Note: the PDK is modified. The flow below ran on IHP SG13G2 with a modified .lib file, in which the cells' delays, pin capacitances and power were randomly rescaled. The results are therefore not those of the original IHP SG13G2. The other PDK files (.lef, .gds, wire RC) are unchanged.

`src/rtl/product_divider_pkg.sv`:
```
`default_nettype none
// ============================================================================
// Module   : product_divider_pkg
// Purpose  : Shared types and constants for the product_divider block.
//            - state_e       : controller states (IDLE / RUN / DONE)
//            - DEFAULT_WIDTH : default divisor/remainder width
//            - LAT           : start-edge to out_valid latency, 2*WIDTH+1
// Revision : 1.0  initial release
// ============================================================================
package product_divider_pkg;

  localparam int DEFAULT_WIDTH = 32;
  localparam int LAT           = 2 * DEFAULT_WIDTH + 1;

  typedef enum logic [1:0] {
    IDLE = 2'd0,
    RUN  = 2'd1,
    DONE = 2'd2
  } state_e;

endpackage
`default_nettype wire

```
`src/rtl/product_divider_step.sv`:
```
`default_nettype none
// ============================================================================
// Module   : product_divider_step
// Purpose  : One combinational shift-subtract step of a restoring divider.
// Ports    : rem_in  [WIDTH-1:0] partial remainder entering the step
//            num_bit             next dividend bit shifted into the remainder
//            den     [WIDTH-1:0] divisor
//            rem_out [WIDTH-1:0] partial remainder leaving the step
//            q_bit               quotient bit resolved by this step
// Revision : 1.0  initial release
// ============================================================================
module product_divider_step #(
  parameter int WIDTH = 32
) (
  input  logic [WIDTH-1:0] rem_in,
  input  logic             num_bit,
  input  logic [WIDTH-1:0] den,
  output logic [WIDTH-1:0] rem_out,
  output logic             q_bit
);

  // The shifted remainder needs one extra bit before the compare.
  logic [WIDTH:0] rem_shift;

  always_comb begin
    rem_shift = {rem_in, num_bit};
    q_bit     = (rem_shift >= {1'b0, den});
    // The result is always below den, so WIDTH-bit arithmetic is exact
    // even when the dropped top bit of rem_shift was set.
    rem_out   = q_bit ? (rem_shift[WIDTH-1:0] - den) : rem_shift[WIDTH-1:0];
  end

endmodule
`default_nettype wire

```
`src/rtl/product_divider.sv`:
```
`default_nettype none
// ============================================================================
// Module   : product_divider
// Purpose  : Iterative restoring divider, 2*WIDTH-bit dividend by WIDTH-bit
//            divisor, one quotient bit per clock, start/busy/valid handshake.
// Ports    : clk, rst_n (async assert, active low)
//            in_start, in_num[2W], in_den[W]          request + operands
//            out_busy, out_valid                       handshake
//            out_quot[2W], out_rem[W], out_div0        registered results
//            out_ovf  (only with PRODUCT_DIVIDER_OVF_EN) quotient exceeds W bits
// Config   : `define PRODUCT_DIVIDER_OVF_EN to add out_ovf.
// Revision : 1.0  initial release
// ============================================================================
module product_divider
  import product_divider_pkg::*;
#(
  parameter int WIDTH = DEFAULT_WIDTH
) (
  input  logic               clk,
  input  logic               rst_n,
  input  logic               in_start,
  input  logic [2*WIDTH-1:0] in_num,
  input  logic [WIDTH-1:0]   in_den,
  output logic               out_busy,
  output logic               out_valid,
  output logic [2*WIDTH-1:0] out_quot,
  output logic [WIDTH-1:0]   out_rem,
  output logic               out_div0
`ifdef PRODUCT_DIVIDER_OVF_EN
  ,
  output logic               out_ovf
`endif
);

  localparam int                CNT_W    = $clog2(2 * WIDTH);
  localparam logic [CNT_W-1:0]  LAST_CNT = CNT_W'(2 * WIDTH - 1);

  state_e               state_q, state_d;
  logic [CNT_W-1:0]     count_q, count_d;
  // work_q starts as the dividend; each step shifts its MSB into the
  // remainder and the new quotient bit into its LSB, so after 2*WIDTH
  // steps it holds the complete quotient.
  logic [2*WIDTH-1:0]   work_q, work_d;
  logic [WIDTH-1:0]     den_q, den_d;
  logic [WIDTH-1:0]     rem_q, rem_d;
  logic [2*WIDTH-1:0]   out_quot_q, out_quot_d;
  logic [WIDTH-1:0]     out_rem_q, out_rem_d;
  logic                 out_div0_q, out_div0_d;
`ifdef PRODUCT_DIVIDER_OVF_EN
  logic                 ovf_pend_q, ovf_pend_d;
  logic                 out_ovf_q, out_ovf_d;
`endif

  logic [WIDTH-1:0]     step_rem;
  logic                 step_q_bit;
  logic [2*WIDTH-1:0]   work_shift;

  product_divider_step #(
    .WIDTH (WIDTH)
  ) u_step (
    .rem_in  (rem_q),
    .num_bit (work_q[2*WIDTH-1]),
    .den     (den_q),
    .rem_out (step_rem),
    .q_bit   (step_q_bit)
  );

  assign work_shift = {work_q[2*WIDTH-2:0], step_q_bit};

  // --------------------------------------------------------------------------
  // State register and datapath registers
  // --------------------------------------------------------------------------
  always_ff @(posedge clk or negedge rst_n) begin
    if (!rst_n) begin
      state_q    <= IDLE;
      count_q    <= '0;
      work_q     <= '0;
      den_q      <= '0;
      rem_q      <= '0;
      out_quot_q <= '0;
      out_rem_q  <= '0;
      out_div0_q <= 1'b0;
`ifdef PRODUCT_DIVIDER_OVF_EN
      ovf_pend_q <= 1'b0;
      out_ovf_q  <= 1'b0;
`endif
    end else begin
      state_q    <= state_d;
      count_q    <= count_d;
      work_q     <= work_d;
      den_q      <= den_d;
      rem_q      <= rem_d;
      out_quot_q <= out_quot_d;
      out_rem_q  <= out_rem_d;
      out_div0_q <= out_div0_d;
`ifdef PRODUCT_DIVIDER_OVF_EN
      ovf_pend_q <= ovf_pend_d;
      out_ovf_q  <= out_ovf_d;
`endif
    end
  end

  // --------------------------------------------------------------------------
  // Next-state logic
  // --------------------------------------------------------------------------
  always_comb begin
    state_d = state_q;
    case (state_q)
      IDLE: begin
        if (in_start) begin
          state_d = (in_den == '0) ? DONE : RUN;
        end
      end
      RUN: begin
        if (count_q == LAST_CNT) begin
          state_d = DONE;
        end
      end
      DONE:    state_d = IDLE;
      default: state_d = IDLE;
    endcase
  end

  // --------------------------------------------------------------------------
  // Datapath next values. Result registers load on the edge that enters
  // DONE, so they are already valid while out_valid is high.
  // --------------------------------------------------------------------------
  always_comb begin
    count_d    = count_q;
    work_d     = work_q;
    den_d      = den_q;
    rem_d      = rem_q;
    out_quot_d = out_quot_q;
    out_rem_d  = out_rem_q;
    out_div0_d = out_div0_q;
`ifdef PRODUCT_DIVIDER_OVF_EN
    ovf_pend_d = ovf_pend_q;
    out_ovf_d  = out_ovf_q;
`endif

    case (state_q)
      IDLE: begin
        if (in_start) begin
          work_d  = in_num;
          den_d   = in_den;
          rem_d   = '0;
          count_d = '0;
          if (in_den == '0) begin
            out_quot_d = '1;
            out_rem_d  = in_num[WIDTH-1:0];
            out_div0_d = 1'b1;
`ifdef PRODUCT_DIVIDER_OVF_EN
            out_ovf_d  = 1'b0;
`endif
          end else begin
`ifdef PRODUCT_DIVIDER_OVF_EN
            // Quotient fits in WIDTH bits only if the high half is below den.
            ovf_pend_d = (in_num[2*WIDTH-1:WIDTH] >= in_den);
`endif
          end
        end
      end
      RUN: begin
        work_d  = work_shift;
        rem_d   = step_rem;
        count_d = count_q + CNT_W'(1);
        if (count_q == LAST_CNT) begin
          count_d    = '0;
          out_quot_d = work_shift;
          out_rem_d  = step_rem;
          out_div0_d = 1'b0;
`ifdef PRODUCT_DIVIDER_OVF_EN
          out_ovf_d  = ovf_pend_q;
`endif
        end
      end
      default: begin
      end
    endcase
  end

  // --------------------------------------------------------------------------
  // Outputs (decoded from registered state only)
  // --------------------------------------------------------------------------
  always_comb begin
    out_busy  = (state_q != IDLE);
    out_valid = (state_q == DONE);
  end

  assign out_quot = out_quot_q;
  assign out_rem  = out_rem_q;
  assign out_div0 = out_div0_q;
`ifdef PRODUCT_DIVIDER_OVF_EN
  assign out_ovf  = out_ovf_q;
`endif

endmodule
`default_nettype wire

```
`config.mk`:
```
export PLATFORM = ihp-sg13g2
export DESIGN_NAME = product_divider
export DESIGN_NICKNAME = d
export VERILOG_FILES = /design/src/rtl/product_divider_pkg.sv /design/src/rtl/product_divider_step.sv /design/src/rtl/product_divider.sv
export SDC_FILE = /design/constraint.sdc
export NUM_CORES = 1
export LEC_CHECK = 0
export ABC_AREA = 1
export BUFFER_PORTS_ARGS = -buffer_cell sg13g2_buf_2
export CAP_MARGIN = 20
export CELL_PAD_IN_SITES_DETAIL_PLACEMENT = 0
export CELL_PAD_IN_SITES_GLOBAL_PLACEMENT = 2
export CORE_MARGIN = 24
export CORE_UTILIZATION = 38
export CTS_BUF_LIST = sg13g2_buf_4 sg13g2_buf_8
export CTS_CLUSTER_DIAMETER = 120
export DETAILED_ROUTE_END_ITERATION = 7
export GPL_ROUTABILITY_DRIVEN = 0
export GPL_TIMING_DRIVEN = 0
export LIB_FILES = /design/modified/sg13g2_stdcell_typ_1p20V_25C.lib
export PLACE_DENSITY = 0.83
export SKIP_LAST_GASP = 1
export SYNTH_ARGS = -nofsm -noshare
export SYNTH_HDL_FRONTEND = slang
export SYNTH_SLANG_ARGS = --single-unit
```
`constraint.sdc`:
```
create_clock -name clk -period 2.4 [get_ports clk]
set_clock_uncertainty 0.1 [all_clocks]
set_input_delay 0.36 -clock clk [delete_from_list [all_inputs] [get_ports clk]]
set_output_delay 0.36 -clock clk [all_outputs]
set_load 0.005 [all_outputs]
```
`ihp-sg13g2_excerpts/config.mk`:
```
# Some lines of ihp-sg13g2/config.mk
# A value set with ?= is a default, which the design's own settings replace.
export DONT_USE_CELLS += \
sg13g2_lgcp_1 \
sg13g2_sighold \
sg13g2_slgcp_1 \
sg13g2_dfrbp_2
export MIN_ROUTING_LAYER    ?= Metal2
export MAX_ROUTING_LAYER    ?= Metal5
```
`ihp-sg13g2_excerpts/tech.lef`:
```
# Some lines of ihp-sg13g2/lef/sg13g2_tech.lef
LAYER Metal2
  TYPE ROUTING ;
  DIRECTION VERTICAL ;
  PITCH 0.48 ;
  WIDTH 0.20 ;
END Metal2
LAYER Metal3
  TYPE ROUTING ;
  DIRECTION HORIZONTAL ;
  PITCH 0.42 ;
  WIDTH 0.20 ;
END Metal3
LAYER Metal4
  TYPE ROUTING ;
  DIRECTION VERTICAL ;
  PITCH 0.48 ;
  WIDTH 0.20 ;
END Metal4
LAYER Metal5
  TYPE ROUTING ;
  DIRECTION HORIZONTAL ;
  PITCH 0.42 ;
  WIDTH 0.20 ;
END Metal5
# Some lines of ihp-sg13g2/lef/sg13g2_stdcell.lef
SITE CoreSite
  CLASS CORE ;
  SIZE 0.48 BY 3.78 ;
END CoreSite
```
`ihp-sg13g2_excerpts/setRC.tcl`:
```
# Some lines of ihp-sg13g2/setRC.tcl
# Resistance in kohm and capacitance in pF, per um of wire. Final timing uses extracted values instead.
set_layer_rc -layer Metal2 -resistance 2.53519E-03 -capacitance 1.69121E-04
set_layer_rc -layer Metal3 -resistance 1.54329E-03 -capacitance 1.82832E-04
set_layer_rc -layer Metal4 -resistance 6.31424E-04 -capacitance 1.66454E-04
set_layer_rc -layer Metal5 -resistance 6.84051E-04 -capacitance 8.57431E-05
set_wire_rc -signal -resistance 2.07259E-03 -capacitance 1.73072E-04
set_wire_rc -clock -resistance 2.48603E-03 -capacitance 1.44812E-04
```
`ihp-sg13g2_excerpts/modified/cells.lib`:
```
/* Modified .lib (not the original IHP SG13G2 values) */
/* Excerpt of the modified library that the flow read. It holds, for a selection of cell families,
   the type with the most instances after synthesis of run 1. It also covers part of the worst setup
   path after layout of run 1. Delay tables are given for some arcs of that path, cut to the rows
   and columns near its slews and loads. Further tables are examples, with their first few index
   points only. Everything else is left out. */
/* /design/modified/sg13g2_stdcell_typ_1p20V_25C.lib (modified) */
library (sg13g2_stdcell_typ_1p20V_25C) {
  delay_model : table_lookup;
  capacitive_load_unit (1,pf);
  leakage_power_unit : "1pW";
  time_unit : "1ns";
  voltage_unit : "1V";
  nom_voltage : 1.2;
  power_lut_template (POWER_7x7ds1) {
    variable_1 : input_transition_time;
    variable_2 : total_output_net_capacitance;
  }
  lu_table_template (TIMING_DELAY_7x7ds1) {
    variable_1 : input_net_transition;
    variable_2 : total_output_net_capacitance;
  }
  power_lut_template (passive_POWER_7x1ds1) {
    variable_1 : input_transition_time;
  }
  cell (sg13g2_a21oi_1) {
    area : 9.072;
    cell_leakage_power : 64.1071;
    pin (Y) {
      direction : "output";
      function : "!((A1*A2)+B1)";
    }
    pin (A1) {
      direction : "input";
      capacitance : 0.00370712;
    }
    pin (A2) {
      direction : "input";
      capacitance : 0.00375087;
    }
    pin (B1) {
      direction : "input";
      capacitance : 0.0035403;
    }
  }
  cell (sg13g2_a21oi_2) {
    area : 14.5152;
    pin (Y) {
      direction : "output";
      function : "!((A1*A2)+B1)";
      timing () {
        related_pin : "A1";
        timing_sense : negative_unate;
        timing_type : combinational;
        cell_rise (TIMING_DELAY_7x7ds1) {
          index_1 ("0.0966, 0.174");
          index_2 ("0.001, 0.0468");
          values ( \
            "0.0444166, 0.139189", \
            "0.0529581, 0.157094" \
          );
        }
      }
    }
    pin (A1) {
      direction : "input";
      capacitance : 0.00715004;
    }
    pin (A2) {
      direction : "input";
      capacitance : 0.00747874;
    }
    pin (B1) {
      direction : "input";
      capacitance : 0.00693734;
    }
  }
  cell (sg13g2_and3_1) {
    area : 12.7008;
    cell_leakage_power : 161.328;
    pin (X) {
      direction : "output";
      function : "(A*B*C)";
      timing () {
        related_pin : "A";
        timing_sense : positive_unate;
        timing_type : combinational;
        cell_rise (TIMING_DELAY_7x7ds1) {
          index_1 ("0.0186, 0.0966, 0.174");
          index_2 ("0.001, 0.0234");
          values ( \
            "0.0674253, 0.124131", \
            "0.091275, 0.148363", \
            "0.108637, 0.166877" \
          );
        }
      }
    }
    pin (A) {
      direction : "input";
      capacitance : 0.00256108;
    }
    pin (B) {
      direction : "input";
      capacitance : 0.00253955;
    }
    pin (C) {
      direction : "input";
      capacitance : 0.0025477;
    }
  }
  cell (sg13g2_buf_1) {
    area : 7.2576;
    cell_leakage_power : 73.9124;
    pin (X) {
      direction : "output";
      function : "A";
    }
    pin (A) {
      direction : "input";
      capacitance : 0.00310084;
    }
  }
  cell (sg13g2_buf_4) {
    area : 14.5152;
    pin (X) {
      direction : "output";
      function : "A";
      timing () {
        related_pin : "A";
        timing_sense : positive_unate;
        timing_type : combinational;
        cell_rise (TIMING_DELAY_7x7ds1) {
          index_1 ("0.0186, 0.0966, 0.174");
          index_2 ("0.001, 0.0936");
          values ( \
            "0.0488953, 0.101066", \
            "0.0776678, 0.130654", \
            "0.0980276, 0.15272" \
          );
        }
      }
    }
    pin (A) {
      direction : "input";
      capacitance : 0.00507195;
    }
  }
  cell (sg13g2_dfrbpq_1) {
    area : 48.9888;
    cell_leakage_power : 362.466;
    pin (Q) {
      direction : "output";
      function : "IQ";
    }
    pin (CLK) {
      direction : "input";
      capacitance : 0.00282507;
      internal_power () {
        rise_power (passive_POWER_7x1ds1) {
          index_1 ("0.0186, 0.0966");
          values ( \
            "0.0129248, 0.0124728" \
          );
        }
      }
    }
    pin (D) {
      direction : "input";
      capacitance : 0.00144801;
    }
    pin (RESET_B) {
      direction : "input";
      capacitance : 0.00518839;
    }
    ff (IQ,IQN) {
      clear : "RESET_B'";
      clocked_on : "CLK";
      next_state : "D";
    }
  }
  cell (sg13g2_dfrbpq_2) {
    area : 50.8032;
    pin (Q) {
      direction : "output";
      function : "IQ";
      timing () {
        related_pin : "CLK";
        timing_sense : non_unate;
        timing_type : rising_edge;
        cell_fall (TIMING_DELAY_7x7ds1) {
          index_1 ("0.0186, 0.0966");
          index_2 ("0.001, 0.0468");
          values ( \
            "0.158456, 0.217711", \
            "0.194154, 0.25334" \
          );
        }
      }
    }
    pin (CLK) {
      direction : "input";
      capacitance : 0.00283464;
    }
    pin (D) {
      direction : "input";
      capacitance : 0.00145175;
    }
    pin (RESET_B) {
      direction : "input";
      capacitance : 0.00523333;
    }
    ff (IQ,IQN) {
      clear : "RESET_B'";
      clocked_on : "CLK";
      next_state : "D";
    }
  }
  cell (sg13g2_inv_1) {
    area : 5.4432;
    cell_leakage_power : 52.2927;
    pin (Y) {
      direction : "output";
      function : "!(A)";
      timing () {
        related_pin : "A";
        timing_sense : negative_unate;
        timing_type : combinational;
        cell_rise (TIMING_DELAY_7x7ds1) {
          index_1 ("0.0186, 0.0966");
          index_2 ("0.001, 0.0234, 0.039");
          values ( \
            "0.0176856, 0.0730113, 0.110198", \
            "0.0342567, 0.109546, 0.148214" \
          );
        }
      }
    }
    pin (A) {
      direction : "input";
      capacitance : 0.00410045;
    }
  }
  cell (sg13g2_mux2_1) {
    area : 18.144;
    cell_leakage_power : 135.486;
    pin (X) {
      direction : "output";
      function : "(!S*A0)+(S*A1)";
      timing () {
        related_pin : "A0";
        timing_sense : positive_unate;
        timing_type : combinational;
        cell_rise (TIMING_DELAY_7x7ds1) {
          index_1 ("0.0186, 0.0966, 0.174");
          index_2 ("0.001, 0.0234, 0.039");
          values ( \
            "0.0505456, 0.0957274, 0.124127", \
            "0.0732667, 0.118661, 0.147123", \
            "0.0887282, 0.134694, 0.163247" \
          );
        }
      }
    }
    pin (A0) {
      direction : "input";
      capacitance : 0.00408741;
    }
    pin (A1) {
      direction : "input";
      capacitance : 0.00424038;
    }
    pin (S) {
      direction : "input";
      capacitance : 0.00742396;
    }
  }
  cell (sg13g2_nand2_1) {
    area : 7.2576;
    cell_leakage_power : 63.3716;
    pin (Y) {
      direction : "output";
      function : "!(A*B)";
      internal_power () {
        related_pin : "B";
        rise_power (POWER_7x7ds1) {
          index_1 ("0.0186, 0.0966");
          index_2 ("0.001, 0.0234, 0.039");
          values ( \
            "0.00193733, 0.00208386, 0.00205935", \
            "0.00178582, 0.00194866, 0.00195382" \
          );
        }
      }
    }
    pin (A) {
      direction : "input";
      capacitance : 0.00308795;
    }
    pin (B) {
      direction : "input";
      capacitance : 0.00318659;
    }
  }
  cell (sg13g2_nand2_2) {
    area : 10.8864;
    pin (Y) {
      direction : "output";
      function : "!(A*B)";
      timing () {
        related_pin : "A";
        timing_sense : negative_unate;
        timing_type : combinational;
        cell_rise (TIMING_DELAY_7x7ds1) {
          index_1 ("0.0186, 0.0966, 0.174");
          index_2 ("0.001, 0.0468, 0.078");
          values ( \
            "0.0153336, 0.0650198, 0.0975495", \
            "0.0292289, 0.097014, 0.130672", \
            "0.0359428, 0.122222, 0.159865" \
          );
        }
      }
    }
    pin (A) {
      direction : "input";
      capacitance : 0.00598303;
    }
    pin (B) {
      direction : "input";
      capacitance : 0.00611305;
    }
  }
  cell (sg13g2_nor2_1) {
    area : 7.2576;
    cell_leakage_power : 54.7295;
    pin (Y) {
      direction : "output";
      function : "!(A+B)";
      internal_power () {
        related_pin : "B";
        rise_power (POWER_7x7ds1) {
          index_1 ("0.0186, 0.0966, 0.174");
          index_2 ("0.001, 0.0234");
          values ( \
            "0.00298437, 0.00354257", \
            "0.00287292, 0.00320416", \
            "0.00307879, 0.00317461" \
          );
        }
      }
    }
    pin (A) {
      direction : "input";
      capacitance : 0.00367922;
    }
    pin (B) {
      direction : "input";
      capacitance : 0.00353206;
    }
  }
  cell (sg13g2_nor2_2) {
    area : 10.8864;
    pin (Y) {
      direction : "output";
      function : "!(A+B)";
      timing () {
        related_pin : "B";
        timing_sense : negative_unate;
        timing_type : combinational;
        cell_fall (TIMING_DELAY_7x7ds1) {
          index_1 ("0.0186, 0.0966, 0.174");
          index_2 ("0.001, 0.0234, 0.039");
          values ( \
            "0.0130397, 0.0314229, 0.0429362", \
            "0.025498, 0.0574529, 0.0722304", \
            "0.032064, 0.0744902, 0.0933926" \
          );
        }
      }
    }
    pin (A) {
      direction : "input";
      capacitance : 0.00702202;
    }
    pin (B) {
      direction : "input";
      capacitance : 0.00678123;
    }
  }
  cell (sg13g2_o21ai_1) {
    area : 9.072;
    cell_leakage_power : 64.5864;
    pin (Y) {
      direction : "output";
      function : "!((A1+A2)*B1)";
      timing () {
        related_pin : "A1";
        timing_sense : negative_unate;
        timing_type : combinational;
        cell_rise (TIMING_DELAY_7x7ds1) {
          index_1 ("0.0186, 0.0966");
          index_2 ("0.001, 0.0234, 0.039");
          values ( \
            "0.0447838, 0.14983, 0.221759", \
            "0.0638834, 0.171541, 0.24366" \
          );
        }
      }
    }
    pin (A1) {
      direction : "input";
      capacitance : 0.0047876;
    }
    pin (A2) {
      direction : "input";
      capacitance : 0.00474365;
    }
    pin (B1) {
      direction : "input";
      capacitance : 0.00455767;
    }
  }
  cell (sg13g2_xnor2_1) {
    area : 14.5152;
    cell_leakage_power : 177.238;
    pin (Y) {
      direction : "output";
      function : "!(A^B)";
      timing () {
        related_pin : "A";
        timing_sense : non_unate;
        timing_type : combinational;
        cell_rise (TIMING_DELAY_7x7ds1) {
          index_1 ("0.0186, 0.0966, 0.174");
          index_2 ("0.001, 0.0234, 0.039");
          values ( \
            "0.0478686, 0.164045, 0.243185", \
            "0.0721053, 0.192353, 0.271814", \
            "0.0871615, 0.216803, 0.29695" \
          );
        }
      }
    }
    pin (A) {
      direction : "input";
      capacitance : 0.0081516;
    }
    pin (B) {
      direction : "input";
      capacitance : 0.00737805;
    }
  }
}
```
(results with the modified .lib)
### Word-level counts from Yosys, hierarchy flattened

Index checks and enable logic that the tools add are counted.

* add/subtract/negate cells: 2
* order comparisons: 1
* eq/ne operators: 6
* mux-type cells: 24
* reductions and logical operators: 8

Operators by type and width (count)
* 64-bit 2-to-1 mux: 4
* 64-bit one-hot mux with 2 select lines: 2
* 32-bit 2-to-1 mux: 5
* 32-bit one-hot mux with 2 select lines: 2
* 33-bit by 32-bit >= comparator with 1-bit output: 1
* 32-bit zero test: 1
* 32-bit subtractor: 1
* 6-bit 2-to-1 mux: 2
* 6-bit one-hot mux with 2 select lines: 1
* 6-bit by 1-bit adder with 6-bit output (second input constant): 1
* 6-bit equality test (second input constant): 1
* 2-bit 2-to-1 mux: 3
* 2-bit != test (second input constant): 3
* 2-bit AND reduction: 3
* 2-bit one-hot mux with 2 select lines: 1
* 4-bit AND reduction: 1
* 2-bit nonzero test: 2
* 1-bit 2-to-1 mux: 3
* 2-bit by 1-bit equality test with 1-bit output (second input constant): 1
* 2-bit equality test (second input constant): 1
* 2-bit zero test: 1
* 1-bit one-hot mux with 2 select lines: 1

* bits in registers: 233
* bits of input ports: 99
* output and inout port bits: 99
* logic and storage cells: 49

### Logic depth before layout (Yosys ltp)

Gate-level depths: netlist of run 1.

* depth in word-level cells: 4
* gate-level depth with buffers: 38
* depth with buffers taken out: 38

### By module

A second synthesis of run 1 with hierarchy kept.

* cells, all modules: 1609
* area, all modules: 23258.8 sq um

By module, submodules not included
* product_divider: instances 1, cells an instance 1241, area an instance 19737.0 sq um, seq. area each 11414.4 sq um
* product_divider_step: instances 1, cells an instance 368, area an instance 3521.8 sq um, seq. area each 0.0 sq um

### Least setup slack after synthesis of run 1

OpenSTA, ideal clock, no wires.

* path kind: flip-flop to flip-flop
* start point: register rem_q[1]
* end point: register out_rem_q[30] (netlist: out_rem[30])
* library setup time: 0.113 ns
* arrival time: 1.620 ns
* data required time: 2.187 ns
* slack: 0.567 ns
* cell stages (with the launch flop): 35
* buffers on the path: 0
* period minus slack after synthesis: 1.833 ns
* cell sequence: dfrbpq_1 nor2b_2 nor2_2 nor2b_2 nor3_1 nor3_1 nor2b_2 nor3_2 nor2b_2 nor3_1 nor2b_2 nor2b_2 nor2b_2 nor2b_1 nor2b_2 nor2b_2 nor2b_2 nor2b_2 nor2b_1 nor2b_2 nor2b_2 nor2b_2 nor2b_1 nor2b_2 nor2b_2 nor2b_1 nor2b_1 nor3_1 nor2b_2 nor2b_1 nor2b_2 nor3_1 nor2_2 a21oi_1 a21oi_2

* longest elaborated chain between the ends: 4
* elaborated cells on any way between the ends: 5
* those cells by class: add/sub (1); order compare (1); mux (3)

RTL lines
* start: declaration: RTL line product_divider.sv:45 `logic [WIDTH-1:0] rem_q, rem_d;`
* start signal: assignment: RTL line product_divider.sv:92 `rem_q <= rem_d;`
* 32-bit subtractor / 33-bit by 32-bit >= comparator with 1-bit output (equally long branches): RTL line product_divider_step.sv:30, product_divider_step.sv:27
* 32-bit 2-to-1 mux (*): RTL line product_divider_step.sv:30 `rem_out = q_bit ? (rem_shift[WIDTH-1:0] - den) : rem_shift[WIDTH-1:0];`
* 32-bit 2-to-1 mux (*): RTL line product_divider.sv:167 `if (count_q == LAST_CNT) begin`
* 32-bit one-hot mux with 2 select lines (*): RTL line product_divider.sv:141 `case (state_q)`
* end signal: assignment: RTL line product_divider.sv:94 `out_rem_q <= out_rem_d;`
* end: declaration: RTL line product_divider.sv:47 `logic [WIDTH-1:0] out_rem_q, out_rem_d;`

Every way passes the cells marked *; elsewhere a longest branch is shown, timed or not. The select of a mux whose other input is x is not followed.
A chain may end at the register's enable or synchronous reset.

### Final worst setup path of run 1

* start point: register rem_q[1]
* end point: register out_rem_q[29] (netlist: out_rem[29])

The elaborated chain is that of the path after synthesis.

### Use of the excerpt's cells after synthesis of run 1

Cells by type
* dfrbpq_1: count 233, total area 11414.4 sq um
* nor2_1: count 169, total area 1226.5 sq um
* inv_1: count 167, total area 909.0 sq um
* nand2_1: count 154, total area 1117.7 sq um
* a21oi_1: count 103, total area 934.4 sq um
* o21ai_1: count 74, total area 671.3 sq um
* buf_1: count 53, total area 384.7 sq um
* mux2_1: count 38, total area 689.5 sq um
* a21oi_2: count 27, total area 391.9 sq um
* nand2_2: count 24, total area 261.3 sq um
* xnor2_1: count 15, total area 217.7 sq um
* nor2_2: count 7, total area 76.2 sq um
* buf_4: count 1, total area 14.5 sq um
* and3_1: count 1, total area 12.7 sq um
* other types (17): count 268, total area 2889.8 sq um
* all cells: count 1334, total area 21211.6 sq um

### Worst setup path after layout of run 1, arc by arc

With extracted wires. A load is pins plus wire; the timer also models wire resistance, so a delay can differ from the table's value at that load.

* path kind: flip-flop to flip-flop
* clock arrival at the launching flip-flop: 0.1965 ns

Arcs
* dfrbpq_2: arc CLK -> Q, transitions rise -> fall, wire delay to the input 0.0000 ns, input slew 0.0233 ns, output load 0.0208 pF, arc delay 0.1861 ns
* nor2b_2: arc B_N -> Y, transitions fall -> fall, wire delay to the input 0.0002 ns, input slew 0.0422 ns, output load 0.0198 pF, arc delay 0.0698 ns
* nor2_2: arc A -> Y, transitions fall -> rise, wire delay to the input 0.0001 ns, input slew 0.0326 ns, output load 0.0129 pF, arc delay 0.0526 ns
* nor2b_2: arc B_N -> Y, transitions rise -> rise, wire delay to the input 0.0001 ns, input slew 0.0455 ns, output load 0.0126 pF, arc delay 0.0830 ns
* nor2_2: arc B -> Y, transitions rise -> fall, wire delay to the input 0.0001 ns, input slew 0.0466 ns, output load 0.0185 pF, arc delay 0.0354 ns
* nor2_2: arc B -> Y, transitions fall -> rise, wire delay to the input 0.0004 ns, input slew 0.0314 ns, output load 0.0075 pF, arc delay 0.0362 ns
* nor2_2: arc B -> Y, transitions rise -> fall, wire delay to the input 0.0000 ns, input slew 0.0328 ns, output load 0.0085 pF, arc delay 0.0222 ns
* nor3_2: arc C -> Y, transitions fall -> rise, wire delay to the input 0.0001 ns, input slew 0.0180 ns, output load 0.0147 pF, arc delay 0.0712 ns
* nor2b_2: arc A -> Y, transitions rise -> fall, wire delay to the input 0.0002 ns, input slew 0.0820 ns, output load 0.0150 pF, arc delay 0.0392 ns
* nor3_2: arc C -> Y, transitions fall -> rise, wire delay to the input 0.0002 ns, input slew 0.0273 ns, output load 0.0142 pF, arc delay 0.0718 ns
* nor2b_2: arc A -> Y, transitions rise -> fall, wire delay to the input 0.0001 ns, input slew 0.0800 ns, output load 0.0079 pF, arc delay 0.0309 ns
* nor2_2: arc B -> Y, transitions fall -> rise, wire delay to the input 0.0001 ns, input slew 0.0202 ns, output load 0.0168 pF, arc delay 0.0525 ns
* (+16 left out)
* nand2_2: arc A -> Y, transitions rise -> fall, wire delay to the input 0.0002 ns, input slew 0.0438 ns, output load 0.0066 pF, arc delay 0.0358 ns
* nand2_2: arc A -> Y, transitions fall -> rise, wire delay to the input 0.0001 ns, input slew 0.0268 ns, output load 0.0166 pF, arc delay 0.0343 ns
* nand2_2: arc A -> Y, transitions rise -> fall, wire delay to the input 0.0001 ns, input slew 0.0363 ns, output load 0.0084 pF, arc delay 0.0372 ns
* nand2_2: arc A -> Y, transitions fall -> rise, wire delay to the input 0.0001 ns, input slew 0.0293 ns, output load 0.0130 pF, arc delay 0.0309 ns
* a21oi_2: arc A1 -> Y, transitions rise -> fall, wire delay to the input 0.0002 ns, input slew 0.0290 ns, output load 0.0196 pF, arc delay 0.0528 ns
* nor2_2: arc A -> Y, transitions fall -> rise, wire delay to the input 0.0002 ns, input slew 0.0499 ns, output load 0.0232 pF, arc delay 0.0775 ns
* buf_8: arc A -> X, transitions rise -> rise, wire delay to the input 0.0005 ns, input slew 0.0795 ns, output load 0.0229 pF, arc delay 0.0648 ns
* buf_4: arc A -> X, transitions rise -> rise, wire delay to the input 0.0002 ns, input slew 0.0188 ns, output load 0.0764 pF, arc delay 0.0905 ns
* buf_16: arc A -> X, transitions rise -> rise, wire delay to the input 0.0006 ns, input slew 0.0625 ns, output load 0.0260 pF, arc delay 0.0566 ns
* buf_4: arc A -> X, transitions rise -> rise, wire delay to the input 0.0004 ns, input slew 0.0154 ns, output load 0.0497 pF, arc delay 0.0744 ns
* a22oi_1: arc A2 -> Y, transitions rise -> fall, wire delay to the input 0.0018 ns, input slew 0.0442 ns, output load 0.0224 pF, arc delay 0.0996 ns
* a21oi_2: arc A1 -> Y, transitions fall -> rise, wire delay to the input 0.0004 ns, input slew 0.1005 ns, output load 0.0018 pF, arc delay 0.0465 ns

* arrival time: 2.2199 ns
* data required time: 2.3868 ns
* slack: 0.1669 ns

(results with the modified .lib)
==> results.ini, run 1 <==
[placement]
dpl.cell_count = 1632
dp_hpwl_mm = 43.1
io_buffers = 197

[sta]
drv_fanout = 0
drv_slew = 0
rsz0062_at_grt = yes
max_clock_freq_mhz = 448
worstMarginPinSlew_ns = 0.303
slew-limit-headroom_pct = 87.9
hold_slack_ns = 0.152
hold_viol = 0
finalSetupViolCount = 0
timing.final.crit_period_ns = 2.23
finalCritPeriodShare_pct = 93.0

[global_routing]
grt_pass1_wl_mm = 77.9
antenna_found_initial = 0
grt_util_all_layers_pct = 8.49
grt_pass1_vias = 10592
grt.overflow.total = 0
grt_max_degree = 9

[cells_and_area]
n_antenna_cell = 0
syn2layout_area_growth_pct = 16.7
nFillCells = 3342
nNetsFinal = 1773
layout_common_cells = dfrbpq_1, buf_2, nor2_1
layout_commonest_cell = dfrbpq_1
finalNonFillerCells = 1676
drive_gt1_share_pct = 20.6

[setup_path]
cpMaxStageDelayCell = dfrbpq_2
slowest_delay_ns = 0.19
crit_arrival_ns = 2.22
startpoint_type = flip-flop
crit_path_end_kind = flip-flop
critPathKind = flip-flop to flip-flop
cp_common_cell = nand2_2
worst-endpoint-required_ns = 2.39
worst-path-max-fanout = 8

[cts]
htreeDepth = 3
clk_pin_slew_worst_paths_ns = 0.02
cts.sinks = 233
cts_made_buffers = 39
clkLatencyLatePin_ns = 0.20
cts_root_buf = buf_8
cts_buffer_depth = 3
cts_tree = built
hold_buffers = 0

[logic_synthesis]
synth_compound_area_share_pct = 12.6
synth-xor-area-share_pct = 1.85
ys_types = 31
synth-simple-area-share_pct = 20.9
syn-num-nets = 1433
synthFlopType = dfrbpq_1
synth-seq-cells = 233
yosys.area.top_type = dfrbpq_1
synthCells = 1334
netlist_top_cells_area = dfrbpq_1, nor2_1, nand2_1, a21oi_1, inv_1
ys_seq_area_share_pct = 53.8
synth.avg_cell_area_sq_um = 15.9
synth_area_sq_um = 21200
synth_comb_area_leader = simple AND/OR/NAND/NOR gates
synth_top_area_share_pct = 53.8
yosys_warnings = 1
synthMuxAreaShare_pct = 3.34

[pwr]
peakVddDrop_mv = 17.2
power-per-cell-area_nw_per_um2 = 791
power.leakage_nw = 1150
totalPowerFinal_mw = 19.6

[worst_hold_path]
hold_path_class = flip-flop to flip-flop

[route]
route.detailed.wl_per_inst_um = 31.7
drt-total-wl_mm = 53.0
first_pass_iters = 4
route.metal3.wl_mm = 25.3
top_layer = Metal5
wl_metal4_mm = 1.05
num_vias = 9801
antenna_left = 0
remaining_drc_errors = 0
wl_metal2_mm = 26.7
vias_per_cell = 5.85
drt_iter0_drc = 381

[floorplanning]
tap_cells = 0
core-area_sq_um = 54500
dieArea_sq_um = 80800
start_util_pct = 39.0
fp.dieW_um = 284
ios = 198
fp.dieH_um = 284
fp-row-count = 61

[status]
status = completed

[job]
drv_cap = 0

==> area by class of cell <==
class                           count  area, sq um  area share [%]
Buffer                             63          633            2.56
Multi-Input combinational cell    867         8220            33.2
Clock buffer                       41          967            3.91
Sequential cell                   233        11400            46.1
Timing Repair Buffer              299         2550            10.3
Inverter                          171          949            3.83
Clock inverter                      2         16.3          0.0660
==> flip-flops by register name, indices dropped and copies added (netlist names) <==
name      count
out_quot     64
work_q       64
den_q        32
out_rem      32
rem_q        32
count_q       6
state_q       2
out_div0      1
==> synthesized netlist by cell type, drive strengths merged, types with 2 or more instances <==
library cell    n
nand4           5
nand2         178
nor2          176
nand3          18
dfrbpq        233
a22oi          62
mux2           39
a21oi         130
nand2b         50
buf            63
inv           171
nor3           24
o21ai          74
xor2           12
nor2b          80
xnor2          15
nor4            2
==> per-stage QoR <==
step            TNS, ns  cell area, sq um  setup WS [ns]  utilization [%]
2_1_floorplan         0             21200          0.567                -
3_3_place_gp     -79.64             23000         -0.465             42.2
3_5_place_dp     -0.869             23700        -0.0729             43.6
4_1_cts               0             24700        0.00547             45.4
5_1_grt        -0.00328             24800       -0.00328             45.5
6_report              0             24800          0.167             45.5
==> path summary, 6_finish.rpt <==
path,depth (start not counted),endpoint,start,slack (ns)
setup / recovery,39,out_rem[29],rem_q[1],0.17
hold / removal,2,count_q[2],count_q[2],0.15
setup reg to reg,39,out_rem[29],rem_q[1],0.17
hold reg to reg,2,count_q[2],count_q[2],0.15
max in group asynchronous,6,work_q[21],rst_n,1.23
min in group asynchronous,3,den_q[24],rst_n,0.52
==> cells by family after synthesis <==
group | after synthesis
buffers and inverters | 234
multiplexers | 39
AND/OR/NAND/NOR | 534
XOR/XNOR | 27
flip-flops | 233
AO/OA/AOI/OAI | 267
==> worst max-delay path: cells and delay by family (launching register included) <==
kind | cells | cell delay [ns]
AND/OR/NAND/NOR | 32 | 1.32
AO/OA/AOI/OAI | 3 | 0.20
flip-flops | 1 | 0.19
buffers and inverters | 4 | 0.28
==> report_power, final <==
group	switching, mW	internal [mW]
logic	4.08	3.18
clock network	1.13	1.65
registers	0.649	8.88
==> per-layer routing <==
layer   global-route usage, %  vias to the layer above
Metal1                      -                     5154
Metal2                   19.6                     4546
Metal3                   14.8                       99
Metal4                      0                        2
Metal5                      0                        -
==> timing repair <==
item / CTS / global route
endpoints found under the setup margin: 16 / 46
gates resized for setup: 1 / 11
pin swaps: 0 / 5
setup buffers: 0 / 1
Power figures use the tool's default switching activity.
==> run 2: changes to the inputs <==
--- a/config.mk
+++ b/config.mk
@@ -5,20 +5,17 @@
 export SDC_FILE = /design/constraint.sdc
 export NUM_CORES = 1
 export LEC_CHECK = 0
-export ABC_AREA = 1
 export BUFFER_PORTS_ARGS = -buffer_cell sg13g2_buf_2
 export CAP_MARGIN = 20
-export CELL_PAD_IN_SITES_DETAIL_PLACEMENT = 0
-export CELL_PAD_IN_SITES_GLOBAL_PLACEMENT = 2
 export CORE_MARGIN = 24
-export CORE_UTILIZATION = 38
+export CORE_UTILIZATION = 40
 export CTS_BUF_LIST = sg13g2_buf_4 sg13g2_buf_8
 export CTS_CLUSTER_DIAMETER = 120
 export DETAILED_ROUTE_END_ITERATION = 7
 export GPL_ROUTABILITY_DRIVEN = 0
 export GPL_TIMING_DRIVEN = 0
 export LIB_FILES = /design/modified/sg13g2_stdcell_typ_1p20V_25C.lib
-export PLACE_DENSITY = 0.83
+export PLACE_DENSITY = 0.6
 export SKIP_LAST_GASP = 1
 export SYNTH_ARGS = -nofsm -noshare
 export SYNTH_HDL_FRONTEND = slang
(results with the modified .lib)
==> results.ini, run 2 <==
[cells_and_area]
n_antenna_cell = 0
layout_common_cells = dfrbpq_1, buf_1, buf_2
nFillCells = 3280
syn2layout_area_growth_pct = 16.3
drive_gt1_share_pct = 15.2
ff_latch_area_sq_um = 11400
multiInputGateArea_sq_um = 9430
nNetsFinal = 1870
layout_commonest_cell = dfrbpq_1

[logic_synthesis]
synth_area_sq_um = 22400
ys_top_cells_by_count = dfrbpq_1, o21ai_1, nand2_1
synthCells = 1411
ys_seq_area_share_pct = 51.0
netlist_top_cells_area = dfrbpq_1, o21ai_1, a22oi_1, nand2_1, nor2b_1
synth-seq-cells = 233
yosys.area.top_type = dfrbpq_1
yosys_warnings = 1
ys_types = 37
synth_top_area_share_pct = 51.0
synthFlopType = dfrbpq_1
synth.avg_cell_area_sq_um = 15.9
yosysMostFrequentCell = dfrbpq_1
syn-num-nets = 1510

[pwr]
peakVddDrop_mv = 10.9
p_seq_share_pct = 51.2
power.leakage_nw = 1110
intPower_mw = 12.7
clkPwrFrac_pct = 15.6
p_switching_mw = 5.09
swShare_pct = 28.6
totalPowerFinal_mw = 17.8
power-per-cell-area_nw_per_um2 = 683
p_comb_share_pct = 33.2

[route]
vias_per_cell = 6.27
route.detailed.wl_per_inst_um = 32.6
first_pass_iters = 5
num_vias = 11124
drt-total-wl_mm = 57.9
antenna_left = 0
drt_iter0_drc = 610
remaining_drc_errors = 0

[setup_path]
r2r_setup_slack_ns = 0.19
worst-path-max-fanout = 8
startpoint_type = flip-flop
r2r_end = out_rem[14]
worst-endpoint-required_ns = 2.38
reg2reg_depth = 15
crit_start = work_q[63]
critPathKind = flip-flop to flip-flop
crit_arrival_ns = 2.19
crit_path_end_kind = flip-flop
reg2reg_from = work_q[63]

[floorplanning]
ios = 198
tap_cells = 0
core-area_sq_um = 54600
dieArea_sq_um = 81000
fp.dieH_um = 285
fp.dieW_um = 285
fp-row-count = 61
start_util_pct = 41.1

[worst_hold_path]
hold_end = out_quot[0]
hp-start = out_quot[0]
hold_path_class = flip-flop to flip-flop
hold_depth = 2

[sta]
finalCritPeriodShare_pct = 92.0
drv_slew = 0
rsz0062_at_grt = no
hold_slack_ns = 0.156
max_clock_freq_mhz = 453
finalSetupViolCount = 0
slew-limit-headroom_pct = 89.8
timing.final.crit_period_ns = 2.21
hold_viol = 0
drv_fanout = 0
worstMarginPinSlew_ns = 0.256

[placement]
dp_hpwl_mm = 47.5
io_buffers = 196

[global_routing]
grt_pass1_vias = 11547
grt_util_all_layers_pct = 9.20
grt_max_degree = 9
grt.overflow.total = 0
antenna_found_initial = 0
grt_pass1_wl_mm = 84.9

[cts]
cts_made_buffers = 39
clkLatencyLatePin_ns = 0.20
hold_buffers = 0
htreeDepth = 3
cts_buffer_depth = 3
cts_tree = built
cts_root_buf = buf_8
cts.repair.resized = 0
clk_pin_slew_worst_paths_ns = 0.02
cts.sinks = 233

[status]
status = completed

[job]
drv_cap = 0

==> run 2: area by class of cell <==
| class | count | area share [%] |
|---|---|---|
| flip-flops and latches | 233 | 43.8 |
| multi-input cells | 944 | 36.2 |
| clock buffers | 41 | 3.71 |
| plain buffers | 104 | 3.28 |
| repair buffers | 319 | 10.3 |
| clock inverters | 2 | 0.0627 |
| inverters | 130 | 2.72 |
==> run 2: power groups by stage <==
stage	registers, mW	logic, mW	clock network [mW]
floorplan	8.95	4.26	0
CTS	9.12	5.92	2.79
finish	9.12	5.90	2.78
global route	9.24	6.49	2.94
global placement	9.17	5.70	0
detailed placement	9.16	5.90	0
==> run 2: critical path, cell delays in order, from the launching register on <==
cell	delay, ns
dfrbpq_1	0.22
nand2b_2	0.10
a21oi_2	0.07
a221oi_1	0.24
a221oi_1	0.18
a221oi_1	0.23
nor2_1	0.10
a21oi_2	0.06
o21ai_1	0.09
a21oi_2	0.07
buf_8	0.07
buf_8	0.05
buf_1	0.18
nand2_2	0.07
xnor2_1	0.19
o21ai_1	0.07
==> run 2: routing by layer <==
| layer | vias to the layer above | wire length [um] | GRT usage [%] |
|---|---|---|---|
| Metal5 | - | 7 | 0 |
| Metal1 | 5732 | - | - |
| Metal2 | 5164 | 28800 | 21.5 |
| Metal3 | 226 | 27200 | 15.6 |
| Metal4 | 2 | 1870 | 0.206 |
==> run 2: worst max-delay path by stage <==
stage | depth (start not counted) | endpoint
after floorplan | 14 | out_rem[11]
after global placement | 1 | out_quot[9]
after detailed placement | 15 | out_rem[12]
after CTS | 15 | out_rem[12]
after global routing | 15 | out_rem[19]
final | 15 | out_rem[14]
==> run 2: timing repair <==
| item | 4_1_cts | 5_1_grt |
|---|---|---|
| setup buffers | 0 | 1 |
| hold endpoints to repair | 0 | 0 |
| endpoints found under the setup margin | 0 | 8 |
==> run 2: logic make-up (layout without fill, tap and decap cells) <==
group,count (synthesis),after routing,share of synthesized area (%)
multiplexers,33,33,2.67
AND/OR/NAND/NOR,458,458,17.8
flip-flops,233,233,51.0
AO/OA/AOI/OAI,387,387,17.3
buffers and inverters,234,596,6.98
XOR/XNOR,66,66,4.28
==> run 2: through the flow <==
step	cell area (sq um)	utilization [%]	setup TNS [ns]	setup WS, ns	instances
finish	26100	47.8	0	0.193	1773
global route	26100	47.8	0	0.0170	1773
CTS	26100	47.7	0	0.187	1772
detailed placement	25100	45.9	0	0.191	1729
global placement	24200	44.3	-66.56	-0.382	1607
floorplan	22400	-	0	0.805	1411
